--- src/rtl/spi_rom_burst_reader_pkg.sv ---
// Shared types and constants for the SPI flash burst reader.
package spi_rom_burst_reader_pkg;

   typedef enum logic [2:0] {
      ST_IDLE  = 3'd0,
      ST_CMD   = 3'd1,
      ST_ADDR  = 3'd2,
      ST_DUMMY = 3'd3,
      ST_DATA  = 3'd4,
      ST_GAP   = 3'd5
   } state_t;

   localparam logic [7:0] CMD_READ  = 8'h03;
   localparam logic [7:0] CMD_QREAD = 8'h6B;

   // Next receive byte: one bit from io1 in single mode, one nibble from io[3:0] in quad mode.
   function automatic logic [7:0] rx_shift(input logic [7:0] rx, input logic quad,
                                           input logic [3:0] din);
      logic [7:0] nxt;
      if (quad) begin
         nxt = {rx[3:0], din};
      end else begin
         nxt = {rx[6:0], din[1]};
      end
      return nxt;
   endfunction

endpackage

--- src/rtl/spi_rom_burst_reader_if.sv ---
// Request / byte-stream bundle between the line fetcher (master) and the reader (slave).
interface spi_rom_burst_reader_if #(
   parameter int ADDR_W = 24,
   parameter int LEN_W  = 10
) ();
   logic              quad;
   logic              start;
   logic [ADDR_W-1:0] addr;
   logic [LEN_W-1:0]  len;
   logic              abort;
   logic              busy;
   logic              done;
   logic [7:0]        out_data;
   logic              out_valid;
   logic              out_ready;

   modport master (output quad, start, addr, len, abort, out_ready,
                   input  busy, done, out_data, out_valid);
   modport slave  (input  quad, start, addr, len, abort, out_ready,
                   output busy, done, out_data, out_valid);
endinterface

--- src/rtl/spi_rom_burst_reader_sclk_gen.sv ---
// SCLK divider: CLK_DIV clk cycles per half-period, idle low. A stall only blocks the
// next rising edge, so SCLK parks low. 'fall' marks the clk edge that ends a high phase.
module spi_rom_burst_reader_sclk_gen #(
   parameter int CLK_DIV = 1
) (
   input  logic clk,
   input  logic rst_n,
   input  logic run,
   input  logic stall,
   output logic sclk,
   output logic fall
);
   localparam int CNT_W = (CLK_DIV > 1) ? $clog2(CLK_DIV) : 1;
   localparam logic [CNT_W-1:0] CNT_LAST = CNT_W'(CLK_DIV - 1);

   logic [CNT_W-1:0] cnt_r;
   logic             sclk_r;

   assign sclk = sclk_r;
   assign fall = run && sclk_r && (cnt_r == CNT_LAST);

   // Half-period counter and SCLK toggle, rises held off while stalled
   always_ff @(posedge clk or negedge rst_n) begin
      if (!rst_n) begin
         cnt_r  <= '0;
         sclk_r <= 1'b0;
      end else if (!run) begin
         cnt_r  <= '0;
         sclk_r <= 1'b0;
      end else if (cnt_r == CNT_LAST) begin
         if (sclk_r) begin
            sclk_r <= 1'b0;
            cnt_r  <= '0;
         end else if (!stall) begin
            sclk_r <= 1'b1;
            cnt_r  <= '0;
         end
      end else begin
         cnt_r <= cnt_r + 1'b1;
      end
   end
endmodule

--- src/rtl/spi_rom_burst_reader.sv ---
// SPI flash burst reader: READ (0x03) or quad output fast read (0x6B), streams len+1 bytes
// out as valid/ready with SCLK back-pressure; abortable at any point of a burst.
module spi_rom_burst_reader
   import spi_rom_burst_reader_pkg::*;
#(
   parameter int ADDR_W  = 24,
   parameter int LEN_W   = 10,
   parameter int CLK_DIV = 1,
   parameter int DUMMY   = 8
) (
   input  logic                   clk,
   input  logic                   rst_n,
   spi_rom_burst_reader_if.slave  bus,
   output logic                   spi_cs_n,
   output logic                   spi_sclk,
   output logic                   spi_out0,
   output logic                   spi_oe0,
   input  logic [3:0]             spi_in
);
   localparam int TX_W  = 8 + ADDR_W;
   localparam int GAP_W = (CLK_DIV > 1) ? $clog2(2 * CLK_DIV) : 1;
   localparam logic [GAP_W-1:0] GAP_LAST   = GAP_W'(2 * CLK_DIV - 1);
   localparam logic [7:0]       ADDR_LAST  = 8'(ADDR_W - 1);
   localparam logic [7:0]       DUMMY_LAST = 8'(DUMMY - 1);

   state_t            state_r;
   logic              quad_r;
   logic [LEN_W-1:0]  len_r;
   logic [TX_W-1:0]   tx_r;
   logic [7:0]        rx_r;
   logic [7:0]        bits_r;
   logic [LEN_W:0]    byte_cnt_r;
   logic [GAP_W-1:0]  gap_cnt_r;
   logic              pend_r;
   logic              busy_r;
   logic              done_r;
   logic [7:0]        out_data_r;
   logic              out_valid_r;
   logic              cs_n_r;
   logic              out0_r;
   logic              oe0_r;

   logic              run_s;
   logic              fall_s;
   logic [7:0]        rx_next_s;
   logic              byte_end_s;
   logic              out_free_s;
   logic [7:0]        cmd_s;

   spi_rom_burst_reader_sclk_gen #(.CLK_DIV(CLK_DIV)) u_sclk_gen (
      .clk   (clk),
      .rst_n (rst_n),
      .run   (run_s),
      .stall (pend_r),
      .sclk  (spi_sclk),
      .fall  (fall_s)
   );

   // Run the clock in the active transfer states; the next byte value; output-reg availability
   always_comb begin
      run_s = 1'b0;
      case (state_r)
         ST_CMD, ST_ADDR, ST_DUMMY, ST_DATA: run_s = !bus.abort;
         default:                            run_s = 1'b0;
      endcase
      rx_next_s  = rx_shift(rx_r, quad_r, spi_in);
      byte_end_s = quad_r ? (bits_r == 8'd1) : (bits_r == 8'd7);
      out_free_s = !out_valid_r || bus.out_ready;
      cmd_s      = bus.quad ? CMD_QREAD : CMD_READ;
   end

   // Burst sequencer with command/address shifter, data shifter and output byte register
   always_ff @(posedge clk or negedge rst_n) begin
      if (!rst_n) begin
         state_r     <= ST_IDLE;
         quad_r      <= 1'b0;
         len_r       <= '0;
         tx_r        <= '0;
         rx_r        <= 8'h00;
         bits_r      <= 8'h00;
         byte_cnt_r  <= '0;
         gap_cnt_r   <= '0;
         pend_r      <= 1'b0;
         busy_r      <= 1'b0;
         done_r      <= 1'b0;
         out_data_r  <= 8'h00;
         out_valid_r <= 1'b0;
         cs_n_r      <= 1'b1;
         out0_r      <= 1'b0;
         oe0_r       <= 1'b1;
      end else begin
         done_r <= 1'b0;
         if (out_valid_r && bus.out_ready) begin
            out_valid_r <= 1'b0;
         end
         // A byte parked in the shift register moves out as soon as the output frees up
         if (pend_r && out_free_s) begin
            out_data_r  <= rx_r;
            out_valid_r <= 1'b1;
            pend_r      <= 1'b0;
         end
         case (state_r)
            ST_IDLE: begin
               if (bus.start) begin
                  quad_r     <= bus.quad;
                  len_r      <= bus.len;
                  tx_r       <= {cmd_s, bus.addr};
                  out0_r     <= cmd_s[7];
                  cs_n_r     <= 1'b0;
                  busy_r     <= 1'b1;
                  bits_r     <= 8'h00;
                  byte_cnt_r <= '0;
                  rx_r       <= 8'h00;
                  state_r    <= ST_CMD;
               end
            end
            ST_CMD, ST_ADDR, ST_DUMMY, ST_DATA: begin
               if (bus.abort) begin
                  state_r   <= ST_GAP;
                  cs_n_r    <= 1'b1;
                  oe0_r     <= 1'b1;
                  out0_r    <= 1'b0;
                  pend_r    <= 1'b0;
                  gap_cnt_r <= '0;
               end else if (fall_s) begin
                  case (state_r)
                     ST_CMD: begin
                        tx_r   <= {tx_r[TX_W-2:0], 1'b0};
                        out0_r <= tx_r[TX_W-2];
                        if (bits_r == 8'd7) begin
                           bits_r  <= 8'h00;
                           state_r <= ST_ADDR;
                        end else begin
                           bits_r <= bits_r + 8'd1;
                        end
                     end
                     ST_ADDR: begin
                        tx_r   <= {tx_r[TX_W-2:0], 1'b0};
                        out0_r <= tx_r[TX_W-2];
                        if (bits_r == ADDR_LAST) begin
                           bits_r  <= 8'h00;
                           out0_r  <= 1'b0;
                           oe0_r   <= !quad_r;
                           state_r <= (quad_r && (DUMMY > 0)) ? ST_DUMMY : ST_DATA;
                        end else begin
                           bits_r <= bits_r + 8'd1;
                        end
                     end
                     ST_DUMMY: begin
                        if (bits_r == DUMMY_LAST) begin
                           bits_r  <= 8'h00;
                           state_r <= ST_DATA;
                        end else begin
                           bits_r <= bits_r + 8'd1;
                        end
                     end
                     default: begin
                        rx_r <= rx_next_s;
                        if (byte_end_s) begin
                           bits_r     <= 8'h00;
                           byte_cnt_r <= byte_cnt_r + 1'b1;
                           if (out_free_s) begin
                              out_data_r  <= rx_next_s;
                              out_valid_r <= 1'b1;
                           end else begin
                              pend_r <= 1'b1;
                           end
                           if (byte_cnt_r == {1'b0, len_r}) begin
                              state_r   <= ST_GAP;
                              cs_n_r    <= 1'b1;
                              oe0_r     <= 1'b1;
                              gap_cnt_r <= '0;
                           end
                        end else begin
                           bits_r <= bits_r + 8'd1;
                        end
                     end
                  endcase
               end
            end
            ST_GAP: begin
               // /CS stays high for the minimum deselect time and until no byte is parked
               if (gap_cnt_r != GAP_LAST) begin
                  gap_cnt_r <= gap_cnt_r + 1'b1;
               end else if (!pend_r) begin
                  state_r <= ST_IDLE;
                  busy_r  <= 1'b0;
                  done_r  <= 1'b1;
               end
            end
            default: begin
               state_r <= ST_IDLE;
            end
         endcase
      end
   end

   assign spi_cs_n      = cs_n_r;
   assign spi_out0      = out0_r;
   assign spi_oe0       = oe0_r;
   assign bus.busy      = busy_r;
   assign bus.done      = done_r;
   assign bus.out_data  = out_data_r;
   assign bus.out_valid = out_valid_r;
endmodule

--- src/flat_wrapper.sv ---
// flat-port wrapper written by rule: the top's interface ports become plain ports
module spi_rom_burst_reader_flat import spi_rom_burst_reader_pkg::*;
#(
   parameter int ADDR_W  = 24,
   parameter int LEN_W   = 10,
   parameter int CLK_DIV = 1,
   parameter int DUMMY   = 8
)
  (clk, rst_n, spi_cs_n, spi_sclk, spi_out0, spi_oe0, spi_in, bus_quad, bus_start, bus_addr, bus_len, bus_abort, bus_out_ready, bus_busy, bus_done, bus_out_data, bus_out_valid);
  spi_rom_burst_reader_if #(.ADDR_W(ADDR_W), .LEN_W(LEN_W)) bus_i ();
  input  logic clk;
  input  logic rst_n;
  output logic spi_cs_n;
  output logic spi_sclk;
  output logic spi_out0;
  output logic spi_oe0;
  input  logic [3:0] spi_in;
  input wire logic [$bits(bus_i.quad)-1:0] bus_quad;
  input wire logic [$bits(bus_i.start)-1:0] bus_start;
  input wire logic [$bits(bus_i.addr)-1:0] bus_addr;
  input wire logic [$bits(bus_i.len)-1:0] bus_len;
  input wire logic [$bits(bus_i.abort)-1:0] bus_abort;
  input wire logic [$bits(bus_i.out_ready)-1:0] bus_out_ready;
  output wire logic [$bits(bus_i.busy)-1:0] bus_busy;
  output wire logic [$bits(bus_i.done)-1:0] bus_done;
  output wire logic [$bits(bus_i.out_data)-1:0] bus_out_data;
  output wire logic [$bits(bus_i.out_valid)-1:0] bus_out_valid;
  assign bus_i.quad = bus_quad;
  assign bus_i.start = bus_start;
  assign bus_i.addr = bus_addr;
  assign bus_i.len = bus_len;
  assign bus_i.abort = bus_abort;
  assign bus_i.out_ready = bus_out_ready;
  assign bus_busy = bus_i.busy;
  assign bus_done = bus_i.done;
  assign bus_out_data = bus_i.out_data;
  assign bus_out_valid = bus_i.out_valid;
  spi_rom_burst_reader #(.ADDR_W(ADDR_W), .LEN_W(LEN_W), .CLK_DIV(CLK_DIV), .DUMMY(DUMMY)) u_core (.clk(clk), .rst_n(rst_n), .bus(bus_i), .spi_cs_n(spi_cs_n), .spi_sclk(spi_sclk), .spi_out0(spi_out0), .spi_oe0(spi_oe0), .spi_in(spi_in));
endmodule
--- config.mk ---
export PLATFORM = ihp-sg13g2
export DESIGN_NAME = spi_rom_burst_reader_flat
export DESIGN_NICKNAME = d
export VERILOG_FILES = /design/src/rtl/spi_rom_burst_reader_pkg.sv /design/src/rtl/spi_rom_burst_reader_if.sv /design/src/rtl/spi_rom_burst_reader_sclk_gen.sv /design/src/rtl/spi_rom_burst_reader.sv /design/src/flat_wrapper.sv
export SDC_FILE = /design/constraint.sdc
export NUM_CORES = 1
export LEC_CHECK = 0
export ABC_CLOCK_PERIOD_IN_PS = 1800
export BUFFER_PORTS_ARGS = -buffer_cell sg13g2_buf_2
export CAP_MARGIN = 25
export CORE_MARGIN = 17
export CORE_UTILIZATION = 58
export CTS_BUF_LIST = sg13g2_buf_16
export CTS_CLUSTER_DIAMETER = 100
export DETAILED_ROUTE_END_ITERATION = 8
export PLACE_DENSITY_LB_ADDON = 0.05
export SETUP_SLACK_MARGIN = 0.15
export SYNTH_ARGS = -nofsm -noshare
export SYNTH_HDL_FRONTEND = slang
export SYNTH_SLANG_ARGS = --single-unit
--- constraint.sdc ---
create_clock -name clk -period 1.8 [get_ports clk]
set_input_delay 0.18 -clock clk [delete_from_list [all_inputs] [get_ports clk]]
set_output_delay 0.18 -clock clk [all_outputs]
set_load 0.02 [all_outputs]
**Word-level counts from Yosys, hierarchy flattened**

Cells that the tools add are included.

- Input port bits: 44
- Word-level logic and storage cells: 181
- Output and inout bits: 15
- Bits in registers: 90

- Multiplexer cells: 98
- Equality and inequality tests: 30
- Bitwise gates (word level): 1
- Add/sub/neg operators: 4
- Reduce and logical (&&, ||, !) cells: 30

Operators by type and width:

| kind | count |
|---|---|
| 8-bit 2-to-1 mux | 17 |
| 31-bit 2-to-1 mux | 4 |
| 31-bit case mux with 2 select lines | 1 |
| 11-bit 2-to-1 mux | 5 |
| 8-bit case mux with 2 select lines | 3 |
| 1-bit 2-to-1 mux | 47 |
| 3-bit 2-to-1 mux | 11 |
| 11-bit case mux with 2 select lines | 1 |
| 3-bit case mux with 3 select lines | 2 |
| 6-bit AND reduction | 3 |
| 5-bit AND reduction | 3 |
| 2-bit != test, second input constant | 6 |
| 3-bit by 2-bit != test with 1-bit output, second input constant | 4 |
| 4-bit by 3-bit != test with 1-bit output, second input constant | 3 |
| 6-bit by 2-bit != test with 1-bit output, second input constant | 2 |
| 1-bit case mux with 2 select lines | 6 |
| 4-bit AND reduction | 3 |
| 11-bit by 1-bit adder with 11-bit output, second input constant | 1 |
| 11-bit by 10-bit == test with 1-bit output | 1 |
| 9-bit AND reduction | 1 |
| 8-bit by 1-bit adder with 8-bit output, second input constant | 1 |
| 8-bit by 1-bit == test with 1-bit output, second input constant | 1 |
| 8-bit by 3-bit == test with 1-bit output, second input constant | 1 |
| 8-bit by 5-bit == test with 1-bit output, second input constant | 1 |
| other kinds (19) | 35 |

**Depth between registers and ports, before layout**

Gate-level depths: netlist of run 1.

- Depth in word-level cells: 10
- Depth in mapped cells: 10
- Gate-level depth less buffers: 6

**Cells and area by module**

From an unflattened synthesis of run 1, not the netlist that was laid out.

- Cells, all modules: 520
- Area, all modules: 8512.8 um2

Modules (own cells, without submodules):

| module | cells each | times used | area an instance (um2) | sequential area each (um2) |
|---|---|---|---|---|
| spi_rom_burst_reader | 516 | 1 | 8431.1 | 4311.0 |
| spi_rom_burst_reader_sclk_gen | 4 | 1 | 81.6 | 49.0 |

**Least setup slack after synthesis of run 1**

OpenSTA, ideal clock, no wires.

- Path type: register -> register
- Start point: reg u_core.bits_r[5]
- End point: reg u_core.byte_cnt_r[8]
- Stages on the path, launching flop included: 8
- Path buffers: 1
- Data arrival time: 1.207 ns
- Clock period less this slack: 1.334 ns
- Setup time: 0.126 ns
- Required time: 1.674 ns
- Slack: 0.466 ns
- Cells stage by stage: dfrbpq_1 -> nor3_2 -> nand4_1 -> or3_2 -> a21o_1 -> buf_4 -> or3_1 -> a21oi_1

- Cells in the longest elaborated chain, start to end: 4
- Elaborated cells between the ends (all ways): 5
- Classes of those cells: eq/ne: 3; mux: 1; reduce/logical: 1

RTL lines:

| item | RTL line | source |
|---|---|---|
| start: declaration | spi_rom_burst_reader.sv:31 | `logic [7:0] bits_r;` |
| start signal: assignment | spi_rom_burst_reader.sv:134 | `bits_r <= bits_r + 8'd1;` |
| start signal: assignment | spi_rom_burst_reader.sv:146 | `bits_r <= bits_r + 8'd1;` |
| start signal: assignment | spi_rom_burst_reader.sv:154 | `bits_r <= bits_r + 8'd1;` |
| 8-bit by 3-bit == test with 1-bit output / 8-bit by 1-bit == test with 1-bit output (equally long branches) | spi_rom_burst_reader.sv:67 | `byte_end_s = quad_r ? (bits_r == 8'd1) : (bits_r == 8'd7);` |
| 1-bit 2-to-1 mux * | spi_rom_burst_reader.sv:67 |  |
| 2-bit by 1-bit != test with 1-bit output (no line) * | -- |  |
| 6-bit AND reduction (no line) * | -- |  |
| end signal: assignment | spi_rom_burst_reader.sv:161 | `byte_cnt_r <= byte_cnt_r + 1'b1;` |
| end: declaration | spi_rom_burst_reader.sv:32 | `logic [LEN_W:0] byte_cnt_r;` |

Every way passes the cells marked *; elsewhere a longest branch is shown, timed or not.
A chain may end at the register's enable or synchronous reset.

**Final worst setup path of run 1**

- Start point: reg u_core.state_r[1]
- End point: reg u_core.byte_cnt_r[5]

- Cells in the longest elaborated chain, start to end: 7
- Elaborated cells between the ends (all ways): 18
- Classes of those cells: eq/ne: 9; mux: 2; reduce/logical: 7

RTL lines:

| item | RTL line | source |
|---|---|---|
| start: declaration | spi_rom_burst_reader.sv:26 | `state_t state_r;` |
| start signal: assignment | spi_rom_burst_reader.sv:144 | `state_r <= (quad_r && (DUMMY > 0)) ? ST_DUMMY : ST_DATA;` |
| 3-bit by 1-bit == test with 1-bit output (tied with other cells) | spi_rom_burst_reader.sv:62, spi_rom_burst_reader.sv:102, spi_rom_burst_reader.sv:126 |  |
| 4-bit OR reduction | spi_rom_burst_reader.sv:62, spi_rom_burst_reader.sv:102 |  |
| 1-bit 2-to-1 mux | spi_rom_burst_reader.sv:62 | `case (state_r)` |
| 1-bit logical AND (2 in a row) | spi_rom_burst_reader_sclk_gen.sv:20 | `assign fall = run && sclk_r && (cnt_r == CNT_LAST);` |
| 2-bit by 1-bit != test with 1-bit output (no line) | -- |  |
| 6-bit AND reduction (no line) | -- |  |

Several ways; a longest one is shown, not always the timed one.

==> results.yml, run 1 <==
power:
  finalPower_w: 0.00797
  leakage_nw: 327
  vdd_drop_max_v: 0.0127
  p_per_area_nw_per_um2: 795
detailed_routing:
  routedWlPerCell_um: 24.4
  vias: 4001
  totalWireLength_mm: 15.5
  vias_per_cell: 6.29
  antenna_left: 0
  drc: 0
  dr.pass1.iters: 4
  drt-initial-drc-count: 206
synthesis:
  ys_ff_latch: 89
  avgSynthCellArea_sq_um: 16.1
  ys_seq_area_share_pct: 50.7
  yosysWarningCount: 1
  synth_cell_types: 34
  synth_cells: 533
  synth_area_sq_um: 8600
  syn_nets: 577
worst_setup_path:
  critPathCaptureType: "flop"
  cp_max_fo: 6
  endpoint: "u_core.byte_cnt_r[5]$_DFFE_PN0P_"
  cp.arrival_ns: 1.60
  reg2reg_depth: 8
  rrSetupSlack_ns: 0.29
  r2r-end: "u_core.byte_cnt_r[5]$_DFFE_PN0P_"
  critPathLaunch: "u_core.state_r[1]$_DFFE_PN0P_"
  critPathRequiredTime_ns: 1.88
  worstSetupPathType: "flop to flop"
  crit_path_start_kind: "flop"
  reg2reg_from: "u_core.state_r[1]$_DFFE_PN0P_"
layout:
  final_area_sq_um: 10000
  final_common_cell: "dfrbpq_1"
  fillers: 673
  layout.cells.non_filler: 636
  nets: 675
  n_antenna_cell: 0
  regArea_sq_um: 4360
  multi_input_area_sq_um: 3720
  area_growth_pct: 16.6
  final_cell_mix: "89 x dfrbpq_1, 81 x a21oi_1, 62 x buf_2"
  drive_gt1_share_pct: 14.0
cts:
  clk_latency_ns: 0.22
  path_clk_slew_ns: 0.02
  cts_made_buffers: 17
  clock-sinks: 89
  htree_levels: 4
  clockBufferDepth: 2
  cts_tree: "built"
  cts_root_buf: "buf_16"
timing:
  min_period_ns: 1.51
  max_freq_ghz: 0.662
  clock-skew-final_ns: 0.0182
  slew_violations: 0
  fin_crit_sh_pct: 83.9
  drv_fanout: 1
  relSlewSlack_pct: 86.2
  rsz0062_at_grt: "false"
  worst_pin_slew_ns: 0.347
  finalSetupViolations: 0
  timing.setup.tns_ns: 0
  whs_ns: 0.147
  hold_viol_final: 0
global_route:
  grt_pass1_wl_mm: 25.6
  grt_max_degree: 17
  grt_usage_pct: 9.06
  grt_antenna_before_repair: 0
  grt_pass1_vias: 4225
  grt_overflow: 0
run:
  drv_cap: 0
floorplanning:
  die_h_um: 156
  tap-cell-count: 0
  core_area_sq_um: 14200
  ioPinCount: 59
  die_x_um: 156
  initial_core_util_pct: 60.4
  die_area_sq_um: 24300
  num_rows: 31
placement:
  io_buffers: 58
  routabilityCongestion: 0.493
  dpl.cell_count: 610
  place_hpwl_mm: 11.8
  placed_area_sq_um: 9190
outcome:
  status: "complete, but fails checks"
  violations: "fanout limit"
worst_hold_path:
  holdCritPathClass: "primary input to flop"
==> critical path, cell delays in order (launching register included) <==
cell	delay [ns]
dfrbpq_1	0.21
buf_1	0.11
or2_1	0.17
a21o_1	0.17
or3_2	0.19
a21o_1	0.16
buf_1	0.13
or3_1	0.15
a21oi_1	0.08
==> worst min-delay path by stage <==
| stage | from | to | slack, ns | depth (start not counted) |
|---|---|---|---|---|
| 3_5_place_dp | u_core.bus.out_data[5]$_DFF_PN0_ | u_core.bus.out_data[5]$_DFF_PN0_ | 0.28 | 2 |
| 4_1_cts | bus_addr[0] | u_core.tx_r[0]$_DFFE_PN0P_ | 0.13 | 3 |
| 2_1_floorplan | u_core.tx_r[25]$_DFFE_PN0P_ | u_core.tx_r[26]$_DFFE_PN0P_ | 0.27 | 2 |
| 3_3_place_gp | u_core.tx_r[25]$_DFFE_PN0P_ | u_core.tx_r[26]$_DFFE_PN0P_ | 0.27 | 2 |
| 5_1_grt | bus_addr[19] | u_core.tx_r[19]$_DFFE_PN0P_ | 0.13 | 3 |
| 6_report | bus_addr[0] | u_core.tx_r[0]$_DFFE_PN0P_ | 0.15 | 3 |
==> Yosys cell counts <==
master | instances | area (sq um)
nor2b_1 | 6 | 54.4
and4_2 | 1 | 16.3
a21oi_1 | 81 | 735
or3_2 | 2 | 29.0
buf_2 | 14 | 127
dfrbpq_1 | 89 | 4360
or4_1 | 3 | 43.5
nor2b_2 | 1 | 12.7
nand2_1 | 32 | 232
nand4_1 | 8 | 87.1
nor4_1 | 5 | 54.4
nor3_2 | 2 | 32.7
nor2_2 | 1 | 10.9
a221oi_1 | 1 | 14.5
nand3_1 | 19 | 172
nand2b_1 | 10 | 90.7
or3_1 | 6 | 76.2
xor2_1 | 12 | 174
and3_1 | 3 | 38.1
a21o_1 | 13 | 165
nor3_1 | 9 | 81.6
xnor2_1 | 5 | 72.6
nor2_1 | 56 | 406
and4_1 | 4 | 58.1
a22oi_1 | 11 | 119
and2_1 | 34 | 308
buf_1 | 20 | 145
mux2_1 | 14 | 254
buf_4 | 5 | 72.6
inv_1 | 22 | 120
o21ai_1 | 39 | 354
nand3b_1 | 1 | 12.7
or2_1 | 2 | 18.1
buf_8 | 2 | 47.2
==> report_power, final <==
| group | switching (W) | internal, W |
|---|---|---|
| Combinational | 0.00120 | 0.000911 |
| Sequential | 0.000282 | 0.00359 |
| Clock | 0.000611 | 0.00137 |
==> area by class of cell <==
type                       count  share of cell area [%]
clock inverter                 7                   0.380
inverter                      22                    1.20
multi-input combinational    381                    37.2
sequential                    89                    43.5
timing repair buffer         120                    10.0
clock buffer                  17                    7.70
==> stage by stage <==
| stage | util (%) | setup slack, ns |
|---|---|---|
| after detailed placement | 64.6 | 0.248 |
| after floorplan | - | 0.466 |
| final | 70.4 | 0.290 |
| after CTS | 70.2 | 0.226 |
| after global routing | 70.4 | 0.153 |
| after global placement | 64.6 | 0.294 |
==> repair_timing <==
action / in CTS / in global routing
hold buffers: 0 / 0
setup buffers: 0 / 2
setup endpoints to repair: 0 / 18
hold endpoints to repair: 0 / 0
gates resized for setup: 0 / 3
==> per-layer routing <==
layer   GRT usage, %  wire length, um  up-vias
Metal1             -                -     2100
Metal2          22.5             7950     1812
Metal3          14.5             7040       89
Metal4         0.169              549        0
Metal5             0                0        -
==> flip-flops by register name, summed over array words and instances (netlist names), 3 cells and up <==
name / count
u_core.byte_cnt_r: 11
u_core.rx_r: 8
u_core.bus.out_data: 8
u_core.tx_r: 31
u_core.len_r: 10
u_core.bits_r: 8
u_core.state_r: 3
==> kinds of logic (layout without fill, tap and decap cells) <==
logic type | count (synthesis) | in the layout | synth area share (%)
and+or+nand+nor | 205 | 205 | 21.4
AOI/OAI and AO/OA | 145 | 145 | 16.1
DFF | 89 | 89 | 50.7
buffers and inverters | 63 | 166 | 5.95
xor gates and xnor gates | 17 | 17 | 2.87
muxes | 14 | 14 | 2.95
Power figures use the tool's default switching activity.
==> run 2, diff against run 1 <==
--- a/config.mk
+++ b/config.mk
@@ -5,7 +5,7 @@
 export SDC_FILE = /design/constraint.sdc
 export NUM_CORES = 1
 export LEC_CHECK = 0
-export ABC_CLOCK_PERIOD_IN_PS = 1800
+export ABC_CLOCK_PERIOD_IN_PS = 1400
 export BUFFER_PORTS_ARGS = -buffer_cell sg13g2_buf_2
 export CAP_MARGIN = 25
 export CORE_MARGIN = 17
==> constraint.sdc (replaced) <==
create_clock -name clk -period 1.4 [get_ports clk]
set_input_delay 0.14 -clock clk [delete_from_list [all_inputs] [get_ports clk]]
set_output_delay 0.14 -clock clk [all_outputs]
set_load 0.02 [all_outputs]
==> run 2 against run 1 <==
Against the previous run: the flow still finishes with violations (fanout limit); global-route usage is 0.37 points higher; sequential power is 29% higher; power is 37% higher; non-clock buffer count is 54 higher; register-to-register slack worse by 0.20 ns; die area stayed put; cell count is 8.5% higher; routed wire length is 10% higher; sequential share of layout area is 3.2 points lower; count of clock-buffer cells in the layout stayed put; worst hold slack worse by 0.039 ns; largest power group unchanged.
==> results.yml, run 2 (synthesis results as in run 1) <==
outcome:
  status: "complete, but fails checks"
  violations: "fanout limit"
cts:
  htree_levels: 4
  cts_root_buf: "buf_16"
  clk_latency_ns: 0.21
  cts_tree: "built"
  cts_made_buffers: 17
  hold_buffers: 0
  clockBufferDepth: 2
  clock-sinks: 89
  path_clk_slew_ns: 0.02
placement:
  dp_slack_ns: 0.0373
  placed_area_sq_um: 9470
  io_buffers: 58
  place_hpwl_mm: 12.2
  routabilityCongestion: 0.512
worst_hold_path:
  min_from: "bus_addr[0]"
  holdPathStages: 3
  min_to: "u_core.tx_r[0]$_DFFE_PN0P_"
  holdCritPathClass: "primary input to flop"
worst_setup_path:
  cp_max_fo: 4
  crit_path_start_kind: "flop"
  worstSetupPathType: "flop to flop"
  reg2reg_depth: 9
  rrSetupSlack_ns: 0.09
  critPathRequiredTime_ns: 1.49
  critPathCaptureType: "flop"
  cp.arrival_ns: 1.40
  reg2reg_from: "u_core.bits_r[6]$_DFFE_PN0P_"
  r2r-end: "u_core.byte_cnt_r[9]$_DFFE_PN0P_"
layout:
  nets: 729
  drive_gt1_share_pct: 23.5
  regArea_sq_um: 4380
  multi_input_area_sq_um: 3840
  regMostFlops: "u_core.tx_r"
  n_antenna_cell: 0
  top_regs: "u_core.tx_r x31, u_core.byte_cnt_r x11, u_core.len_r x10"
  final_common_cell: "buf_2"
  fillers: 577
  final_cell_mix: "83 x buf_2, 80 x dfrbpq_1, 77 x a21oi_1"
  largest_reg_flops: 31
  area_growth_pct: 26.3
  final_area_sq_um: 10900
global_route:
  grt_antenna_before_repair: 0
  grt_pass1_vias: 4405
  grt_max_degree: 17
  grt_overflow: 0
  grt_usage_pct: 9.43
  grt_pass1_wl_mm: 26.7
timing:
  timing.setup.tns_ns: 0
  min_period_ns: 1.31
  finalSetupViolations: 0
  rsz0062_at_grt: "true"
  hold_viol_final: 0
  slew_violations: 0
  clock-skew-final_ns: 0.00591
  relSlewSlack_pct: 90.7
  fin_ws_ns: 0.0885
  whs_ns: 0.108
  drv_fanout: 1
  max_freq_ghz: 0.762
  fin_crit_sh_pct: 93.7
  worst_pin_slew_ns: 0.233
detailed_routing:
  dr.pass1.iters: 4
  drc: 0
  totalWireLength_mm: 17.1
  routedWlPerCell_um: 24.8
  antenna_left: 0
  drt-initial-drc-count: 287
  vias: 4314
  vias_per_cell: 6.25
power:
  p_seq_share_pct: 45.7
  vdd_drop_max_v: 0.0169
  leakage_nw: 302
  switching_power_w: 0.00289
  p_per_area_nw_per_um2: 1010
  pwr-share-comb_pct: 30.9
  pwr-share-clk_pct: 23.4
  finalPower_w: 0.0109
  p_int_w: 0.00804
  switching_share_pct: 26.4
floorplanning:
  die_h_um: 156
  num_rows: 31
  tap-cell-count: 0
  ioPinCount: 59
  die_x_um: 156
  die_area_sq_um: 24300
  initial_core_util_pct: 60.4
  core_area_sq_um: 14200
run:
  drv_cap: 0
-- run 2: cell count changes in the layout (fill, tap and decap cells not counted), sizes merged --
cell  previous run  this run
buf            137       191
-- run 2: stage by stage --
step,std cells,utilization (%)
after global routing,690,76.3
after detailed placement,631,66.5
after CTS,667,73.3
final,690,76.3
after global placement,630,66.5
after floorplan,533,-
-- run 2: worst max-delay path by stage --
| stage | from | to | slack [ns] |
|---|---|---|---|
| 3_3_place_gp | u_core.bits_r[7]$_DFFE_PN0P_ | u_core.byte_cnt_r[5]$_DFFE_PN0P_ | 0.05 |
| 5_1_grt | u_core.bits_r[3]$_DFFE_PN0P_ | u_core.byte_cnt_r[6]$_DFFE_PN0P_ | -0.007 |
| 6_report | u_core.bits_r[6]$_DFFE_PN0P_ | u_core.byte_cnt_r[9]$_DFFE_PN0P_ | 0.09 |
| 3_5_place_dp | u_core.bits_r[7]$_DFFE_PN0P_ | u_core.byte_cnt_r[5]$_DFFE_PN0P_ | 0.04 |
| 2_1_floorplan | u_core.state_r[1]$_DFFE_PN0P_ | u_core.byte_cnt_r[8]$_DFFE_PN0P_ | 0.11 |
| 4_1_cts | u_core.bits_r[6]$_DFFE_PN0P_ | u_core.byte_cnt_r[5]$_DFFE_PN0P_ | 0.09 |
-- run 2: timing repair --
action | CTS | global route
pin swaps | 17 | 30
gates resized for setup | 26 | 43
setup endpoints to repair | 62 | 63
setup buffers | 12 | 23
-- run 2: area by class of cell --
cell class,instances,share of cell area (%)
inverters,22,1.12
repair buffers,174,15.8
clock buffers,17,7.10
multi-input cells,381,35.4
flip-flops and latches,89,40.3
clock inverters,7,0.351
-- run 2: routing by layer --
metal | wire (um) | share of wire [%] | vias up | global-route usage, %
Metal4 | 799 | 4.7 | 0 | 0.431
Metal5 | 0 | 0 | - | 0
Metal3 | 7310 | 43 | 152 | 14.7
Metal1 | - | - | 2206 | -
Metal2 | 9010 | 53 | 1956 | 23.6
-- run 2: power groups by stage --
stage	Sequential [W]	Clock, W	Combinational [W]
after floorplan	0.00491	0	0.00206
after global placement	0.00497	0	0.00288
after detailed placement	0.00500	0	0.00296
after CTS	0.00498	0.00258	0.00306
after global routing	0.00506	0.00268	0.00372
final	0.00499	0.00256	0.00338
-- run 2: critical path, stage by stage, from the launching register on --
cell and delay (ns):
dfrbpq_2 0.19, nor3_2 0.12, nand4_1 0.11, buf_2 0.12
or3_2 0.20, buf_1 0.10, buf_8 0.08, a21oi_2 0.09
xnor2_1 0.13, nor2_1 0.05
